[config.mk]
export PLATFORM = asap7
export DESIGN_NAME = fetch_pc_redirect_unit
export DESIGN_NICKNAME = d
export VERILOG_FILES = /design/src/rtl/fetch_pc_redirect_unit.sv
export SDC_FILE = /design/constraint.sdc
export NUM_CORES = 1
export LEC_CHECK = 0
export BUFFER_PORTS_ARGS = -buffer_cell BUFx4_ASAP7_75t_R
export CAP_MARGIN = 20
export CORE_ASPECT_RATIO = 1.4
export CORE_MARGIN = 1
export CORE_UTILIZATION = 54
export CORNER = BC
export DETAILED_ROUTE_END_ITERATION = 10
export HOLD_SLACK_MARGIN = 10.0
export PLACE_DENSITY = 0.94
export SLEW_MARGIN = 20
export SYNTH_ARGS = -nofsm -noshare
export SYNTH_HDL_FRONTEND = slang
export SYNTH_SLANG_ARGS = --single-unit
export TNS_END_PERCENT = 20
[constraint.sdc]
# times in ps, capacitances in fF
create_clock -name clk -period 340 [get_ports clk]
set_input_delay 17 -clock clk [delete_from_list [all_inputs] [get_ports clk]]
set_output_delay 17 -clock clk [all_outputs]
set_load 1 [all_outputs]
[src/rtl/fetch_pc_redirect_unit.sv]
// Fetch-stage PC sequencer: holds the fetch PC, drives the imem request and
// applies (or buffers, while stalled) branch / jump / jump-register redirects.
module fetch_pc_redirect_unit #(
    parameter int          ADDR_W   = 32,
    parameter logic [31:0] RESET_PC = 32'h0040_0000,
    parameter int          CNT_W    = 16
) (
    input  logic              clk,
    input  logic              rst,
    input  logic              branch_taken,
    input  logic [ADDR_W-1:0] branch_target,
    input  logic              jump,
    input  logic [ADDR_W-1:0] jump_target,
    input  logic              jr,
    input  logic [ADDR_W-1:0] jr_target,
    input  logic              stall,
    input  logic              imem_ready,
    output logic              imem_valid,
    output logic [ADDR_W-1:0] pc,
    output logic [ADDR_W-1:0] pc_plus4,
    output logic              flush_if_id,
    output logic              pending_redirect,
    output logic              misalign_err,
    output logic [CNT_W-1:0]  redirect_count
);

    typedef enum logic [1:0] {IDLE, RUN, HOLD} state_t;

    state_t            state;
    logic [ADDR_W-1:0] tgt_q;
    logic              redir_req;
    logic [ADDR_W-1:0] redir_tgt;
    logic              fire;
    logic              do_apply;
    logic [ADDR_W-1:0] apply_tgt;

    // The EX-stage branch is older than any ID-stage jump, so it wins.
    always_comb begin
        redir_req = branch_taken | jr | jump;
        redir_tgt = jump_target;
        if (branch_taken)
            redir_tgt = branch_target;
        else if (jr)
            redir_tgt = jr_target;
    end

    // In HOLD a new branch supersedes the buffered target; jump/jr are ignored.
    always_comb begin
        fire      = imem_valid & imem_ready & ~stall;
        do_apply  = 1'b0;
        apply_tgt = redir_tgt;
        if (state == RUN) begin
            do_apply = fire & redir_req;
        end else if (state == HOLD) begin
            do_apply  = fire;
            apply_tgt = branch_taken ? branch_target : tgt_q;
        end
    end

    assign pc_plus4 = pc + ADDR_W'(4);

    always_ff @(posedge clk or posedge rst) begin
        if (rst) begin
            state            <= IDLE;
            pc               <= ADDR_W'(RESET_PC);
            tgt_q            <= '0;
            imem_valid       <= 1'b0;
            flush_if_id      <= 1'b0;
            pending_redirect <= 1'b0;
            misalign_err     <= 1'b0;
            redirect_count   <= '0;
        end else begin
            flush_if_id <= 1'b0;
            case (state)
                IDLE: begin
                    state      <= RUN;
                    imem_valid <= 1'b1;
                end
                RUN: begin
                    if (redir_req && !fire) begin
                        tgt_q            <= redir_tgt;
                        state            <= HOLD;
                        pending_redirect <= 1'b1;
                    end else if (!redir_req && fire) begin
                        pc <= pc_plus4;
                    end
                end
                HOLD: begin
                    if (fire) begin
                        state            <= RUN;
                        pending_redirect <= 1'b0;
                    end else if (branch_taken) begin
                        tgt_q <= branch_target;
                    end
                end
                default: begin
                    state      <= IDLE;
                    imem_valid <= 1'b0;
                end
            endcase
            if (do_apply) begin
                pc          <= apply_tgt;
                flush_if_id <= 1'b1;
                if (redirect_count != '1)
                    redirect_count <= redirect_count + CNT_W'(1);
                if (apply_tgt[1:0] != 2'b00)
                    misalign_err <= 1'b1;
            end
        end
    end

endmodule
# After elaboration in Yosys (flattened, before gate mapping)
# Cells that the tools add are included.
[classes]
n_eq_ne = 7
bitwise = 6
shifts = 0
div_mod_pow = 0
multipliers = 0
n_reduce_logical = 16
order_cmp = 0
add_sub_neg = 2
mux = 22
[op_table]
columns = ["operator", "count"]
rows = [
  ["32-bit 2-to-1 mux", 11],
  ["32-bit one-hot mux with 2 select lines", 1],
  ["32-bit by 3-bit adder with 32-bit output, second input constant", 1],
  ["16-bit by 1-bit adder with 16-bit output, second input constant", 1],
  ["16-bit != test, second input constant", 1],
  ["3-bit AND reduction", 3],
  ["2-bit nonzero test", 4],
  ["2-bit != test, second input constant", 3],
  ["2-bit one-hot mux with 3 select lines", 1],
  ["2-bit AND reduction", 3],
  ["1-bit 2-to-1 mux", 5],
  ["2-bit 2-to-1 mux", 2],
  ["1-bit one-hot mux with 2 select lines", 2],
  ["1-bit AND", 3],
  ["2-bit by 1-bit == test with 1-bit output, second input constant", 1],
  ["2-bit == test, second input constant", 1],
  ["1-bit logical AND", 2],
  ["1-bit zero test", 2],
  ["2-bit zero test", 1],
  ["2-bit by 1-bit != test with 1-bit output, second input constant", 1],
  ["1-bit OR", 2],
  ["2-bit OR reduction", 1],
  ["1-bit inverter", 1],
]
[totals]
wordCells = 61
input_bits = 103
reg_bits = 86
mem_bits_ro = 0
out_inout_bits = 84
mem_count = 0
latch_bits = 0
ramBits = 0

# Logic depth before layout (Yosys ltp)
# Gate-level depths: netlist (run 1).
[depth]
word_depth = 8
depth_mapped = 10
depth_no_buf = 7

# Least setup slack after synthesis (run 1)
# Ideal clock, no wire load.
[synth_timing]
path_kind = "register to register"
start = "register pc[6]"
end = "register pc[31]"
setup_time_ps = 5.9
required_ps = 334.1
period_less_slack_ps = 270.2
stages_incl_launch_ff = 8
setup_slack_ps = 69.8
path_buffers = 1
t_arrival_ps = 264.2
path_cell_list = "DFFASRHQNx1 OR5x2 OR3x2 OR5x1 BUFx6f OR3x2 OR4x1 OA211x2"
[synth_via]
elab_chain_cells = 5
[synth_lines]
columns = ["item", "line_no", "text"]
rows = [
  ["start, declared", "19", "output logic [ADDR_W-1:0] pc,"],
  ["start signal, assigned", "65", "pc <= ADDR_W'(RESET_PC);"],
  ["start signal, assigned", "85", "pc <= pc_plus4;"],
  ["start signal, assigned", "102", "pc <= apply_tgt;"],
  ["32-bit by 3-bit adder with 32-bit output", "60", "assign pc_plus4 = pc + ADDR_W'(4);"],
  ["32-bit 2-to-1 mux", "84", "end else if (!redir_req && fire) begin"],
  ["32-bit 2-to-1 mux", "80", "if (redir_req && !fire) begin"],
  ["32-bit 2-to-1 mux", "74", "case (state)"],
  ["32-bit 2-to-1 mux", "101", "if (do_apply) begin"],
]
# No other way between the ends. The select of a mux whose other input is x is not followed.
# A chain may end at the register's enable or synchronous reset.

# Worst setup path in the final report (run 1)
[layout_timing]
start = "register pc[5]"
end = "output port pc_plus4[30]"
[layout_via]
elab_chain_cells = 1
[layout_lines]
columns = ["item", "line_no", "text"]
rows = [
  ["32-bit by 3-bit adder with 32-bit output", "60", ""],
  ["end, declared", "20", "output logic [ADDR_W-1:0] pc_plus4,"],
]
# No other way between the ends.

==> results_dict.tcl, run 1 <==
set metrics [dict create \
    status "complete, no violations" \
    viasPerCell 7.095 \
    internal_power_w 0.001448 \
    gp_congestion 0.5571 \
    num_vias 7556 \
    antenna_cells 0 \
    fill_cells 738 \
    period_minus_slack_ps 330.1 \
    syn2layout_area_growth_pct 32.91 \
    core_um2 158.8 \
    seqPwrFrac 0.309 \
    setup_tns_ps 0 \
    fin_crit_sh 0.9709 \
    worstPathMaxFanout 9 \
    grt_pass1_wl_mm 3.589 \
    overflow 0 \
    synth_seq_cells 86 \
    synth-seq-area-share 0.3737 \
    io_pins 187 \
    syn-cell-area_um2 87.23 \
    grt_use_total 0.1289 \
    io_buffer_count 186 \
    drt-total-wl_mm 2.272 \
    p_per_area_mw_per_mm2 20030 \
    routedWlPerCell_um 2.133 \
    dp_hpwl_mm 1.750 \
    fin_nets 1053 \
    ant_nets 0 \
    crit_family "simple AND/OR/NAND/NOR gates" \
    htree_levels 3 \
    ff_latch_area_um2 32.60 \
    drc_errors 0 \
    dieArea_um2 217.1 \
    hold_violations 0 \
    critPathSlowestCell "DFFASRHQNx1" \
    final_util 0.7302 \
    cts_tree "built" \
    hp-class "in2reg" \
    numCtsBuffers 9 \
    syn_area_per_cell_um2 0.1328 \
    slew_headroom 0.3868 \
    m3_usage 0.2766 \
    required_ps 323 \
    critPathMaxStageDelay_ps 51 \
    cp.arrival_ps 313 \
    syn_inst 657 \
    dp.cells 1006 \
    grtUsagem4 0.03705 \
    skew_ps 3.686 \
    combPwrFrac 0.591 \
    crit_buf_inv 1 \
    ys_types 36 \
    multi_input_area_um2 46.92 \
    setup_violations 0 \
    use_m2 0.2679 \
    async_flop_share 1.000 \
    first_pass_iters 6 \
    row_count 55 \
    p_clk_frac 0.100 \
    drtIter0Drc 280 \
    p_leak_nw 65.24 \
    place_ws_ps 43.36 \
    final_cells 1065 \
    setup_slack_ps 9.896 \
    startpoint_type "flop" \
    grt_pass1_vias 7176 \
    max_freq_mhz 3029 \
    endpoint_kind "primary output" \
    grt_max_degree 52 \
    max_cap_viol_count 0 \
    cts_root_buf "BUFx4" \
    slew_violations 0 \
    critPathKind "reg2out" \
    switchingPower_w 0.0008746 \
    busiest_layer "M3" \
    cts_sinks 86 \
    tightestPinTransition_ps 196.2 \
    drive_above_1_share 0.4681 \
    cts.clk_slew.worst_paths_ps 21 \
    yosys_warnings 1 \
    cts_buffer_depth 2 \
    cp_cell_sequence "OR5x2 -> OR3x2 -> OR5x2 -> OR3x2 -> OAI21x1 -> AND2x2 -> BUFx4" \
    initial_utilization 0.5494 \
    switching_share 0.3766 \
    grt_setup_unrepaired "no" \
    clock_latency_ps 48 \
    die-width_um 12.74 \
    ir_drop_uv 8681 \
    die_y_um 17.04 \
    ys.flop_type "DFFASRHQNx1" \
]
## path summary, 6_finish.rpt
check,start,to,slack [ps],depth (start not counted)
max,pc[5]$_DFFE_PP0P_,pc_plus4[30],10,7
min,branch_target[29],pc[29]$_DFFE_PP0P_,11,3
max reg2reg,redirect_count[1]$_DFFE_PP0P_,redirect_count[4]$_DFFE_PP0P_,62,6
min reg2reg,misalign_err$_DFFE_PP0P_,misalign_err$_DFFE_PP0P_,38,1
max in group asynchronous,rst,redirect_count[4]$_DFFE_PP0P_,251,4
min in group asynchronous,rst,pc[29]$_DFFE_PP0P_,13,3
## cell usage after synthesis, types with 24 or more instances
cell type | count | area share
AND2x2 | 41 | 0.041
AO21x1 | 42 | 0.042
AO221x1 | 30 | 0.050
AOI21x1 | 30 | 0.040
BUFx2 | 46 | 0.038
DFFASRHQNx1 | 86 | 0.37
INVx1 | 94 | 0.047
NAND2x1 | 37 | 0.037
OA211x2 | 31 | 0.041
OA21x2 | 45 | 0.053
OR3x1 | 24 | 0.024
XNOR2x2 | 34 | 0.063
## routing by layer
metal  routed length (um)  vias to the layer above
M7                      0                        -
M5                    127                        0
M4                    316                      133
M1                      -                     2776
M3                   1185                      680
M2                    642                     3967
M6                      0                        0
## worst register-to-register path, stage by stage, from the launching register on
cell         delay (ps)
DFFASRHQNx1          58
OR5x1                45
OR4x1                41
OR4x1                34
NAND2x1              35
OR5x1                32
XNOR2x2              21
## power by group through the flow
stage / clock, W / combinational (W) / sequential [W]
after global routing: 0.000243 / 0.00143 / 0.000727
after CTS: 0.000232 / 0.00137 / 0.000717
final: 0.000232 / 0.00137 / 0.000718
after detailed placement: 0 / 0.00134 / 0.000737
after global placement: 0 / 0.00132 / 0.000732
after floorplan: 0 / 0.000971 / 0.000715
## layout by cell type, fill, tap and decap left out, drive strengths merged, types with 6 or more instances in the layout
master and instances:
AND3 13, OAI21 15, NOR2 12, OR5 7, OA21 45, TIEHI 86, AOI21 30, AO21 42
NAND2 37, AO221 30, BUF 255, OR2 16, AND2 41, OA211 31, DFFASRHQN 86, XNOR2 34
OR3 28, OAI22 9, AOI22 6, OR4 20, INV 100
## sequential cells by signal, indices dropped and copies added, names as in the netlist
signal	flops
flush_if_id	1
imem_valid	1
pending_redirect	1
state	2
redirect_count	16
misalign_err	1
tgt_q	32
pc	32
## cell families (layout without fill, tap and decap cells)
kind of cell               after synthesis  after routing  share of synthesized area
buffers and inverters                  142            355                    0.08825
adders and majority gates                1              1                   0.001504
xor gates and xnor gates                36             36                    0.06619
other                                    1             86                  0.0005014
AOI/OAI and AO/OA                      216            216                     0.2865
DFF                                     86             86                     0.3737
and+or+nand+nor                        175            175                     0.1834
## metrics by stage
stage | hold WS, ps | total power (W) | cell area (um2)
after CTS | 10.08 | 0.002320 | 115.8
after global routing | 10.08 | 0.002399 | 115.9
final | 10.79 | 0.002322 | 115.9
after detailed placement | 37.19 | 0.002076 | 111.1
after global placement | 37.48 | 0.002056 | 111.1
after floorplan | 21.79 | 0.001686 | 90.95
## timing repair
item                       CTS  global route
setup endpoints to repair    5             3
setup buffers                4             1
resized for setup            1             1
pin swaps                    0             3
hold endpoints to repair    57             1
hold buffers                37             1
## layout make-up
cell class	count	share of cell area
tie cells	86	0.03244
well taps	110	0.02767
inverters	94	0.03559
multi-input cells	428	0.4047
flip-flops and latches	86	0.2812
clock buffers	10	0.009432
repair buffers	245	0.2045
clock inverters	6	0.004527
(Power assumes the default switching activity.)
==> inputs of run 2 (changes only) <==
==> constraint.sdc (replaced) <==
# times in ps, capacitances in fF
create_clock -name clk -period 310 [get_ports clk]
set_input_delay 15.5 -clock clk [delete_from_list [all_inputs] [get_ports clk]]
set_output_delay 15.5 -clock clk [all_outputs]
set_load 1 [all_outputs]
==> run 2 against run 1 <==
Effect of this change:
- sequential power up 9.7%
- routed wire length up 3.5%
- critical endpoint is now pc_plus4[26]
- final cell count up 2.2%
- via count up 2.5%
- clock skew up 0.53 ps
- utilization up 1.3 points
- combinational power up 13%
- register-to-register slack worse by 30 ps
- largest power group unchanged
- hold slack worse by 4.5 ps
- worst setup slack worse by 5.9 ps
- critical path depth unchanged
- clock power up 16%
==> results_dict.tcl, run 2 (synthesis gave the netlist of run 1 again) <==
set metrics [dict create \
    status "complete, no violations" \
    overflow 0 \
    max_freq_mhz 3268 \
    ff2ff_path_depth 6 \
    p_per_area_mw_per_mm2 22050 \
    hp-class "in2async" \
    r2r_slack_ps 32 \
    layout.cells.most_common_list "BUFx4 (193), INVx1 (93), DFFASRHQNx1 (86), TIEHIx1 (86), BUFx2 (49)" \
    drc_errors 0 \
    worstPathMaxFanout 8 \
    grt_setup_unrepaired "yes" \
    p_leak_nw 67.69 \
    detailed_place.area_um2 111.6 \
    ant_nets 0 \
    grt_pass1_vias 7308 \
    cts_tree "built" \
    endpoint_kind "primary output" \
    die_y_um 17.04 \
    io_buffer_count 186 \
    critPathKind "reg2out" \
    period_minus_slack_ps 306.0 \
    reg_top3 "pc (32), tgt_q (32), redirect_count (16)" \
    viasPerCell 7.119 \
    cp_common_cell "OR5x2" \
    timing.hold.ws_ps 6.287 \
    cts_root_buf "BUFx4" \
    fill_cells 735 \
    skew_ps 4.213 \
    reg2reg_to "redirect_count[4]$_DFFE_PP0P_" \
    clock_latency_ps 49 \
    cts_sinks 86 \
    drive_above_1_share 0.4816 \
    cp_cell_sequence "OR5x2 -> OR3x2 -> OR5x2 -> BUFx3 -> OR2x2 -> XNOR2x2 -> BUFx4" \
    tightestPinTransition_ps 186.8 \
    max_cap_viol_count 0 \
    fin_crit_sh 0.9870 \
    row_count 55 \
    die-width_um 12.74 \
    grt_pass1_wl_mm 3.633 \
    critPathSlowestCell "OR5x2" \
    numCtsBuffers 9 \
    antenna_cells 0 \
    timing.rr.start "redirect_count[1]$_DFFE_PP0P_" \
    core_um2 158.8 \
    initial_utilization 0.5494 \
    final_util 0.7434 \
    cts_buffer_depth 2 \
    slew_violations 0 \
    cp.arrival_ps 290 \
    slew_headroom 0.4164 \
    routedWlPerCell_um 2.161 \
    num_vias 7745 \
    ir_drop_uv 8984 \
    startpoint_type "flop" \
    drtIter0Drc 265 \
    hold_violations 0 \
    crit_buf_inv 2 \
    first_pass_iters 4 \
    dieArea_um2 217.1 \
    final_common_cell "BUFx4" \
    fin_total_pwr_w 0.002603 \
    drt-total-wl_mm 2.351 \
    io_pins 187 \
    finalInstanceArea_um2 118.0 \
    grt_max_degree 46 \
    required_ps 295 \
    crit_family "simple AND/OR/NAND/NOR gates" \
    setup_violations 0 \
    fin_nets 1077 \
    htree_levels 3 \
    dp_hpwl_mm 1.784 \
    cts.clk_slew.worst_paths_ps 19 \
    critPathMaxStageDelay_ps 48 \
    grt_use_total 0.1304 \
    setup_tns_ps 0 \
    gp_congestion 0.5616 \
    syn2layout_area_growth_pct 35.32 \
]
==> run 2: power breakdown <==
group,switching [W],internal (W)
clock,0.000144,0.000125
combinational,0.000688,0.000858
sequential,0.000130,0.000658
==> run 2: final cells by class <==
| type | instances | area, um2 | area share |
|---|---|---|---|
| tie | 86 | 3.762 | 0.03187 |
| tap | 110 | 3.208 | 0.02717 |
| inverter | 94 | 4.126 | 0.03496 |
| clock inverter | 2 | 0.1750 | 0.001482 |
| clock buffer | 13 | 1.531 | 0.01297 |
| multi-input combinational | 428 | 46.93 | 0.3976 |
| timing repair buffer | 269 | 25.70 | 0.2178 |
| sequential | 86 | 32.60 | 0.2762 |
==> run 2: timing repair <==
action / in CTS / in global routing
hold endpoints to repair: 62 / 3
hold buffers: 44 / 3
gates resized for setup: 2 / 3
endpoints found under the setup margin: 12 / 6
setup buffers: 8 / 6
pin swaps: 4 / 9
==> run 2: worst min-delay path, cell delays in order <==
cell	delay, ps
BUFx2	10
BUFx4	17
INVx2	42
==> run 2: routing by layer <==
layer	global-route usage	up-vias	wire [um]
M7	0	-	0
M6	0	0	0
M5	0.04737	0	132
M4	0.04198	127	314
M3	0.2835	706	1228
M2	0.2629	4089	675
M1	-	2823	-
==> run 2: stage by stage <==
| step | setup WS (ps) | cells |
|---|---|---|
| 2_1_floorplan | 39.85 | 742 |
| 3_5_place_dp | 22.05 | 1012 |
| 6_report | 4.021 | 1088 |
| 4_1_cts | 0.6102 | 1079 |
| 5_1_grt | -1.893 | 1088 |
| 3_3_place_gp | 24.64 | 1012 |
==> run 2: how the worst max path moves through the flow <==
| stage | from | to | slack, ps | depth (start not counted) |
|---|---|---|---|---|
| 3_3_place_gp | pc[4]$_DFFE_PP0P_ | pc_plus4[25] | 25 | 6 |
| 6_report | pc[2]$_DFFE_PP0P_ | pc_plus4[26] | 4 | 7 |
| 5_1_grt | pc[2]$_DFFE_PP0P_ | pc_plus4[26] | -2 | 7 |
| 2_1_floorplan | pc[6]$_DFFE_PP0P_ | pc[31]$_DFFE_PP0P_ | 40 | 7 |
| 3_5_place_dp | pc[4]$_DFFE_PP0P_ | pc_plus4[25] | 22 | 6 |
| 4_1_cts | pc[2]$_DFFE_PP0P_ | pc_plus4[30] | 0.6 | 7 |
==> inputs of run 3 (changes only) <==
--- a/config.mk
+++ b/config.mk
@@ -12,8 +12,9 @@
 export CORE_UTILIZATION = 54
 export CORNER = BC
 export DETAILED_ROUTE_END_ITERATION = 10
-export HOLD_SLACK_MARGIN = 10.0
+export HOLD_SLACK_MARGIN = 6.0
 export PLACE_DENSITY = 0.94
+export SETUP_SLACK_MARGIN = 5.0
 export SLEW_MARGIN = 20
 export SYNTH_ARGS = -nofsm -noshare
 export SYNTH_HDL_FRONTEND = slang
==> run 3 against run 2 <==
Effect of this change:
- worst setup slack better by 5.1 ps
- clock-buffer cell count stayed put
- clock skew is 0.36 ps lower
- sequential cell count stayed put
- combinational power hardly changed
- clock power hardly changed
- critical path depth is 1 lower
- first-iteration DRC count is 7.5% higher
- final cell count is 1.4% lower
- routed wire length is 1.5% lower
==> results_dict.tcl, run 3 (synthesis gave the netlist of run 1 again) <==
set metrics [dict create \
    finalInstanceArea_um2 116.9 \
    skew_ps 3.851 \
    num_vias 7724 \
    hold_violations 0 \
    row_count 55 \
    grt_setup_unrepaired "yes" \
    reg_top3 "pc (32), tgt_q (32), redirect_count (16)" \
    cts_tree "built" \
    required_ps 295 \
    fin_crit_sh 0.9706 \
    cts_sinks 86 \
    cp.arrival_ps 285 \
    critPathKind "reg2out" \
    ant_nets 0 \
    slew_headroom 0.4380 \
    drive_above_1_share 0.4725 \
    hp-class "in2async" \
    status "complete, no violations" \
    startpoint_type "flop" \
    core_um2 158.8 \
    endpoint_kind "primary output" \
    final_common_cell "BUFx4" \
    slew_violations 0 \
    htree_levels 3 \
    max_cap_viol_count 0 \
    cp_cell_sequence "OR5x1 -> OR3x2 -> OR5x2 -> OR4x1 -> XNOR2x2 -> BUFx4" \
    max_freq_mhz 3324 \
    viasPerCell 7.199 \
    reg2reg_to "redirect_count[4]$_DFFE_PP0P_" \
    drt-total-wl_mm 2.316 \
    cts.clk_slew.worst_paths_ps 20 \
    io_pins 187 \
    drc_errors 0 \
    die_y_um 17.04 \
    initial_utilization 0.5494 \
    p_leak_nw 66.73 \
    cts_buffer_depth 2 \
    detailed_place.area_um2 111.6 \
    ff2ff_path_depth 6 \
    ir_drop_uv 8992 \
    r2r_slack_ps 32 \
    fin_nets 1062 \
    overflow 0 \
    clock_latency_ps 49 \
    setup_violations 0 \
    antenna_cells 0 \
    crit_start "pc[10]$_DFFE_PP0P_" \
    worstPathMaxFanout 8 \
    grt_use_total 0.1292 \
    tightestPinTransition_ps 179.8 \
    cts_root_buf "BUFx4" \
    drtIter0Drc 285 \
    numCtsBuffers 9 \
    period_minus_slack_ps 300.9 \
    grt_pass1_wl_mm 3.608 \
    dieArea_um2 217.1 \
    die-width_um 12.74 \
    critPathSlowestCell "DFFASRHQNx1" \
    io_buffer_count 186 \
    fill_cells 765 \
    p_per_area_mw_per_mm2 22230 \
    timing.rr.start "redirect_count[1]$_DFFE_PP0P_" \
    fin_total_pwr_w 0.002599 \
    critPathMaxStageDelay_ps 54 \
    first_pass_iters 4 \
    layout.cells.most_common_list "BUFx4 (193), INVx1 (93), DFFASRHQNx1 (86), TIEHIx1 (86), OA21x2 (45)" \
    syn2layout_area_growth_pct 34.01 \
    routedWlPerCell_um 2.158 \
    dp_hpwl_mm 1.784 \
    grt_max_degree 46 \
    grt_pass1_vias 7287 \
    setup_tns_ps 0 \
    gp_congestion 0.5616 \
]
[run 3: changes by cell type in the layout (fill, tap and decap cells not counted), sizes merged]
cell,before,now
BUF,282,267
[run 3: metrics by stage]
stage / std cells / util / setup slack [ps] / hold WS (ps)
after floorplan: 742 / - / 39.85 / 20.29
after global placement: 1012 / 0.7029 / 24.64 / 37.39
after detailed placement: 1012 / 0.7029 / 22.05 / 37.85
after CTS: 1071 / 0.7351 / 8.347 / 6.445
after global routing: 1073 / 0.7363 / 3.813 / 7.649
final: 1073 / 0.7363 / 9.128 / 7.964
[run 3: metal layers]
layer / global-route usage / vias up / wire, um
M5: 0.04358 / 0 / 122
M7: 0 / - / 0
M1: - / 2793 / -
M2: 0.2610 / 4126 / 668
M6: 0 / 0 / 0
M3: 0.2823 / 671 / 1211
M4: 0.04216 / 134 / 313
[run 3: worst max-delay path by stage]
stage | endpoint | slack (ps) | cells past startpoint
floorplan | pc[31]$_DFFE_PP0P_ | 40 | 7
global placement | pc_plus4[25] | 25 | 6
detailed placement | pc_plus4[25] | 22 | 6
CTS | pc_plus4[26] | 8 | 7
global route | pc_plus4[28] | 4 | 6
finish | pc_plus4[28] | 9 | 6
[run 3: repair_timing]
item,4_1_cts,5_1_grt
endpoints found under the hold margin,55,1
setup buffers,11,1
endpoints found under the setup margin,12,4
gates resized for setup,2,2
pin swaps,6,9
hold buffers,33,1
[run 3: worst max-delay path, delay by kind of cell, from the launching register on]
family / cells / cell delay (ps)
xor+xnor: 1 / 23
simple gates: 4 / 141
flops: 1 / 54
buf+inv: 1 / 17
[run 3: layout make-up]
cell class                      instances  area, um2  share of cell area
Clock buffer                           13      1.531             0.01310
Clock inverter                          2     0.1750            0.001497
Inverter                               94      4.126             0.03530
Multi-Input combinational cell        428      46.92              0.4013
Sequential cell                        86      32.60              0.2789
Tap cell                              110      3.208             0.02744
Tie cell                               86      3.762             0.03218
Timing Repair Buffer                  254      24.58              0.2103
[run 3: power breakdown]
part	switching [W]	internal, W	total, W
combinational	0.000686	0.000855	0.00154
sequential	0.000131	0.000658	0.000789
clock	0.000144	0.000125	0.000269
